`config.mk`:
```
export PLATFORM = ihp-sg13g2
export DESIGN_NAME = regfile_sb
export DESIGN_NICKNAME = d
export VERILOG_FILES = /design/src/rtl/regfile_sb.sv
export SDC_FILE = /design/constraint.sdc
export NUM_CORES = 2
export LEC_CHECK = 0
export BUFFER_PORTS_ARGS = -buffer_cell sg13g2_buf_2
export CORE_ASPECT_RATIO = 1.1
export CORE_UTILIZATION = 30
export CTS_CLUSTER_SIZE = 6
export DETAILED_ROUTE_END_ITERATION = 10
export GPL_TIMING_DRIVEN = 0
export SLEW_MARGIN = 40
export SYNTH_ARGS = -nofsm -noshare
export SYNTH_HDL_FRONTEND = slang
export SYNTH_SLANG_ARGS = --single-unit
```
`constraint.sdc`:
```
create_clock -name clk -period 16.61 [get_ports clk]
set_clock_uncertainty 0.05 [all_clocks]
set_input_delay 0 -clock clk [delete_from_list [all_inputs] [get_ports clk]]
set_output_delay 0 -clock clk [all_outputs]
set_load 0.05 [all_outputs]
```
`src/rtl/regfile_sb.sv`:
```
// regfile_sb: scoreboarded register file for the pipelined RV32I core.
//
// Two combinational read ports, one write port, optional same-cycle
// writeback-to-read forwarding, a per-register busy scoreboard that
// produces the decode-stage stall, and a registered mirror of one register.
//
// Ports
//   clk, rst          clock, asynchronous active-high reset
//   rs1/rs2 -> rd1/rd2  read addresses / combinational read data
//   we, wa, wd        writeback enable, address, data
//   issue_valid       decode presents an instruction this cycle
//   issue_use1/2      instruction reads rs1 / rs2
//   issue_wen         instruction will write issue_rd
//   issue_rd          destination of the issuing instruction
//   stall             issue blocked this cycle (combinational)
//   busy              scoreboard, bit i = write to xi outstanding
//   a0                registered copy of register A0_INDEX
module regfile_sb #(
  parameter int DATA_WIDTH = 32,
  parameter int ADDR_WIDTH = 5,
  parameter bit BYPASS     = 1'b1,
  parameter int A0_INDEX   = 10
) (
  input  logic                       clk,
  input  logic                       rst,
  input  logic [ADDR_WIDTH-1:0]      rs1,
  input  logic [ADDR_WIDTH-1:0]      rs2,
  output logic [DATA_WIDTH-1:0]      rd1,
  output logic [DATA_WIDTH-1:0]      rd2,
  input  logic                       we,
  input  logic [ADDR_WIDTH-1:0]      wa,
  input  logic [DATA_WIDTH-1:0]      wd,
  input  logic                       issue_valid,
  input  logic                       issue_use1,
  input  logic                       issue_use2,
  input  logic                       issue_wen,
  input  logic [ADDR_WIDTH-1:0]      issue_rd,
  output logic                       stall,
  output logic [(2**ADDR_WIDTH)-1:0] busy,
  output logic [DATA_WIDTH-1:0]      a0
);

  localparam int DEPTH = 2**ADDR_WIDTH;
  localparam logic [ADDR_WIDTH-1:0] A0_ADDR = ADDR_WIDTH'(A0_INDEX);

  logic [DATA_WIDTH-1:0] mem_q [DEPTH];
  logic [DATA_WIDTH-1:0] mem_d [DEPTH];
  logic [DEPTH-1:0]      busy_q, busy_d;
  logic [DATA_WIDTH-1:0] a0_q, a0_d;

  logic fwd1, fwd2;
  logic hazard1, hazard2, hazard_waw;
  logic fire;

  // A writeback hitting a read address this cycle; only meaningful with BYPASS.
  assign fwd1 = BYPASS && we && (wa == rs1);
  assign fwd2 = BYPASS && we && (wa == rs2);

  // Reset forces reads to zero immediately, before the array clear lands,
  // so a forwarded wd cannot leak out while rst is high.
  always_comb begin
    rd1 = '0;
    rd2 = '0;
    if (!rst && rs1 != '0) rd1 = fwd1 ? wd : mem_q[rs1];
    if (!rst && rs2 != '0) rd2 = fwd2 ? wd : mem_q[rs2];
  end

  // busy_q[0] is held at 0, so x0 sources never raise a hazard.
  assign hazard1    = issue_use1 && busy_q[rs1] && !fwd1;
  assign hazard2    = issue_use2 && busy_q[rs2] && !fwd2;
  // A same-cycle writeback to issue_rd deliberately does not clear WAW.
  assign hazard_waw = issue_wen && busy_q[issue_rd] && (issue_rd != '0);
  assign stall      = issue_valid && (hazard1 || hazard2 || hazard_waw);
  assign fire       = issue_valid && !stall;

  always_comb begin
    mem_d = mem_q;
    if (we && wa != '0) mem_d[wa] = wd;
  end

  // Clear applied first, set second: set wins on a same-register collision.
  always_comb begin
    busy_d = busy_q;
    if (we) busy_d[wa] = 1'b0;
    if (fire && issue_wen) busy_d[issue_rd] = 1'b1;
    busy_d[0] = 1'b0;
  end

  always_comb begin
    a0_d = a0_q;
    if (we && wa == A0_ADDR) a0_d = wd;
  end

  always_ff @(posedge clk or posedge rst) begin
    if (rst) begin
      for (int i = 0; i < DEPTH; i++) mem_q[i] <= '0;
      busy_q <= '0;
      a0_q   <= '0;
    end else begin
      mem_q  <= mem_d;
      busy_q <= busy_d;
      a0_q   <= a0_d;
    end
  end

  assign busy = busy_q;
  assign a0   = a0_q;

endmodule

```
==> results.cfg <==
[timing]
fin_crit_ns = 4.602
setup_ws_ns = 12.01
fin_crit_sh_pct = 27.71
drv_fanout = 1
fin_setup_tns_ns = 0
setup_viol = 0
finalMaxSlewViolations = 0
fmax_mhz = 217.3
maxSlewHeadroom_pct = 62.61
rsz0062_at_grt = no
hold_viol_final = 0
worst_pin_slew_ns = 0.9375

[routing]
ant_nets = 0
post_drt_wl_per_cell_um = 78.11
viasPerCell = 9.067
routed_wl_mm = 393.1
drc = 0
vias = 45636
first_iter_violations = 5269
dr.pass1.iters = 5

[cts]
root_buffer = buf_16
cts_hold_buffers = 47
cts_tree = done
ctsLongestPathBuffers = 4
clk_latency_ns = 0.44
clkTransAtPathRegs_ns = 0.02
htree_levels = 5
numCtsBuffers = 220
postCtsSetupBuffers = 0
cts_resized = 0
clock-sinks = 1023

[synth]
synthFlopType = dfrbpq_1
synth_area_mm2 = 0.1041
synth_top_area_share_pct = 48.16
netlist.top_cell.by_area = dfrbpq_1
ys_warn_count = 1
ys_seq_elements = 1023
yosys-top-cells-count = mux2_1, dfrbpq_1, mux4_1
synthCells = 4031
yosysSeqAreaShare_pct = 48.16
avgSynthCellArea_um2 = 25.81
synth_most_common_cell = mux2_1
synth.area.top_cells = dfrbpq_1, mux2_1, mux4_1
postSynthNetCount = 4090
synth_cell_type_count = 34

[run_status]
status = finished with violations
violations = fanout limit

[worst_setup_path]
r2r_slack_ns = 14.28
crit_slowest_cell = buf_1
worst_ep_required_time_ns = 16.56
cpPeakStageDelay_ns = 0.52
cp-start-kind = input pin
path_cells = buf_8 -> buf_8 -> buf_1 -> buf_4 -> buf_1 -> buf_8 -> buf_1 -> buf_4 -> buf_1 -> buf_4 -> buf_1 -> a22oi_1 -> a22oi_1 -> a21oi_1 -> buf_2
rr_endpoint = busy[27]$_DFF_PP0_
arrival_ns = 4.55
r2r_start = busy[7]$_DFF_PP0_
critPathMaxFanout = 8
criticalPathCategory = in -> out
reg2reg_depth = 10
crit_top_cell = buf_1
end_kind = output port

[floorplanning]
pin_count = 188
tapCellCount = 0
rows = 163
start_util_pct = 30.10
core_area_mm2 = 0.3457
die_x_um = 596.5
die_height_um = 652.7
dieArea_mm2 = 0.3893

[global_route]
grt_pass1_vias = 43352
grt_overflow_total = 0
grt_max_degree = 17
grt_first_pass_wirelength_mm = 501.8
antenna_found_initial = 17
track_usage_pct = 12.55

[placement]
placed_area_mm2 = 0.1095
dp_slack_ns = 12.14
numPortBuffers = 133
place_congestion = 0.5811
dp_cells = 4747
hpwlAfterDp_mm = 320.1

[final_layout]
fill_cells = 20706
drive_above_1_share_pct = 14.29
final_cells = 5033
syn_to_final_growth_pct = 16.09
num-nets-final = 5075
fin_area_mm2 = 0.1208

[run]
max_cap_violations = 0

[hold_path]
whs_path_depth = 6
holdCritPathClass = in -> reg
worstHoldStart = wa[1]
whs_endpoint = mem_q[446]$_DFFE_PP0P_

[power]
power.leakage_nw = 15070
max-vdd-ir-drop_mv = 1.149
cellPowerDensity_mw_per_mm2 = 69.88
worst max-delay path, delay by kind of cell:
kind | cells | cell delay, ns
AO/OA/AOI/OAI | 3 | 0.78
buffers and inverters | 12 | 3.73
metal layers:
metal   global-route usage (%)  wire (um)
Metal5                0.007819       1709
Metal4                   5.980      67660
Metal3                   17.94     155600
Metal2                   27.63     168200
sequential cells by signal (all words and copies together), names as in the netlist:
register  cells
busy         31
mem_q       960
a0           32
placed cells by master, fill, tap and decap left out, types with 33 or more instances in the layout:
cell type | Yosys | final
a21o_1 | 33 | 33
inv_1 | 35 | 34
buf_16 | 1 | 232
dfrbpq_1 | 1023 | 1023
dlygate4sd3_1 | 0 | 47
nor2b_1 | 78 | 78
a221oi_1 | 47 | 47
buf_8 | 41 | 42
o21ai_1 | 92 | 92
nand2b_1 | 36 | 36
mux4_1 | 499 | 499
a21oi_1 | 91 | 91
nor2_1 | 94 | 94
a22oi_1 | 127 | 127
buf_2 | 166 | 299
buf_1 | 209 | 792
mux2_1 | 1168 | 1168
buf_4 | 139 | 139
where the power goes:
part	total, W	switching [W]	internal (W)
registers	0.00422	0.000262	0.00396
logic	0.00128	0.000618	0.000659
clock network	0.00294	0.000906	0.00202
total	0.00844	0.00179	0.00664
cell type report:
type / count / area (um2) / share of cell area (%)
repair buffers: 763 / 6205 / 5.137
clock buffers: 232 / 10500 / 8.693
flip-flops and latches: 1023 / 50120 / 41.49
inverters: 36 / 199.6 / 0.1652
plain buffers: 556 / 6053 / 5.011
diodes: 7 / 38.10 / 0.03154
multi-input cells: 2415 / 47680 / 39.47
tie cells: 1 / 7.258 / 0.006008
cell families after synthesis:
kind of cell,synth area share (%)
compound gates,3.978
mux,38.64
other cells,0.006975
xor+xnor,0.1395
flops,48.16
simple gates,3.064
buf+inv,6.007
metrics by stage:
| step | hold slack (ns) | power [W] | utilization [%] |
|---|---|---|---|
| 6_report | 0.1445 | 0.008441 | 34.94 |
| 5_1_grt | 0.03361 | 0.008561 | 34.94 |
| 4_1_cts | 0.01259 | 0.008348 | 34.93 |
| 3_5_place_dp | 0.2280 | 0.005454 | 31.67 |
| 3_3_place_gp | 0.2268 | 0.005522 | 30.45 |
| 2_1_floorplan | 0.1832 | 0.005105 | - |
worst max-delay path by stage:
stage | cells after the start | start | slack [ns] | end
4_1_cts | 15 | rs1[2] | 12.12 | rd1[27]
3_5_place_dp | 15 | rs1[2] | 12.14 | rd1[27]
6_report | 15 | rs1[2] | 12.01 | rd1[29]
5_1_grt | 15 | rs1[2] | 11.94 | rd1[27]
2_1_floorplan | 1 | rst | 7.76 | a0[0]$_DFFE_PP0P_
3_3_place_gp | 2 | rst | 3.42 | busy[29]$_DFF_PP0_
(Power assumes the default switching activity.)
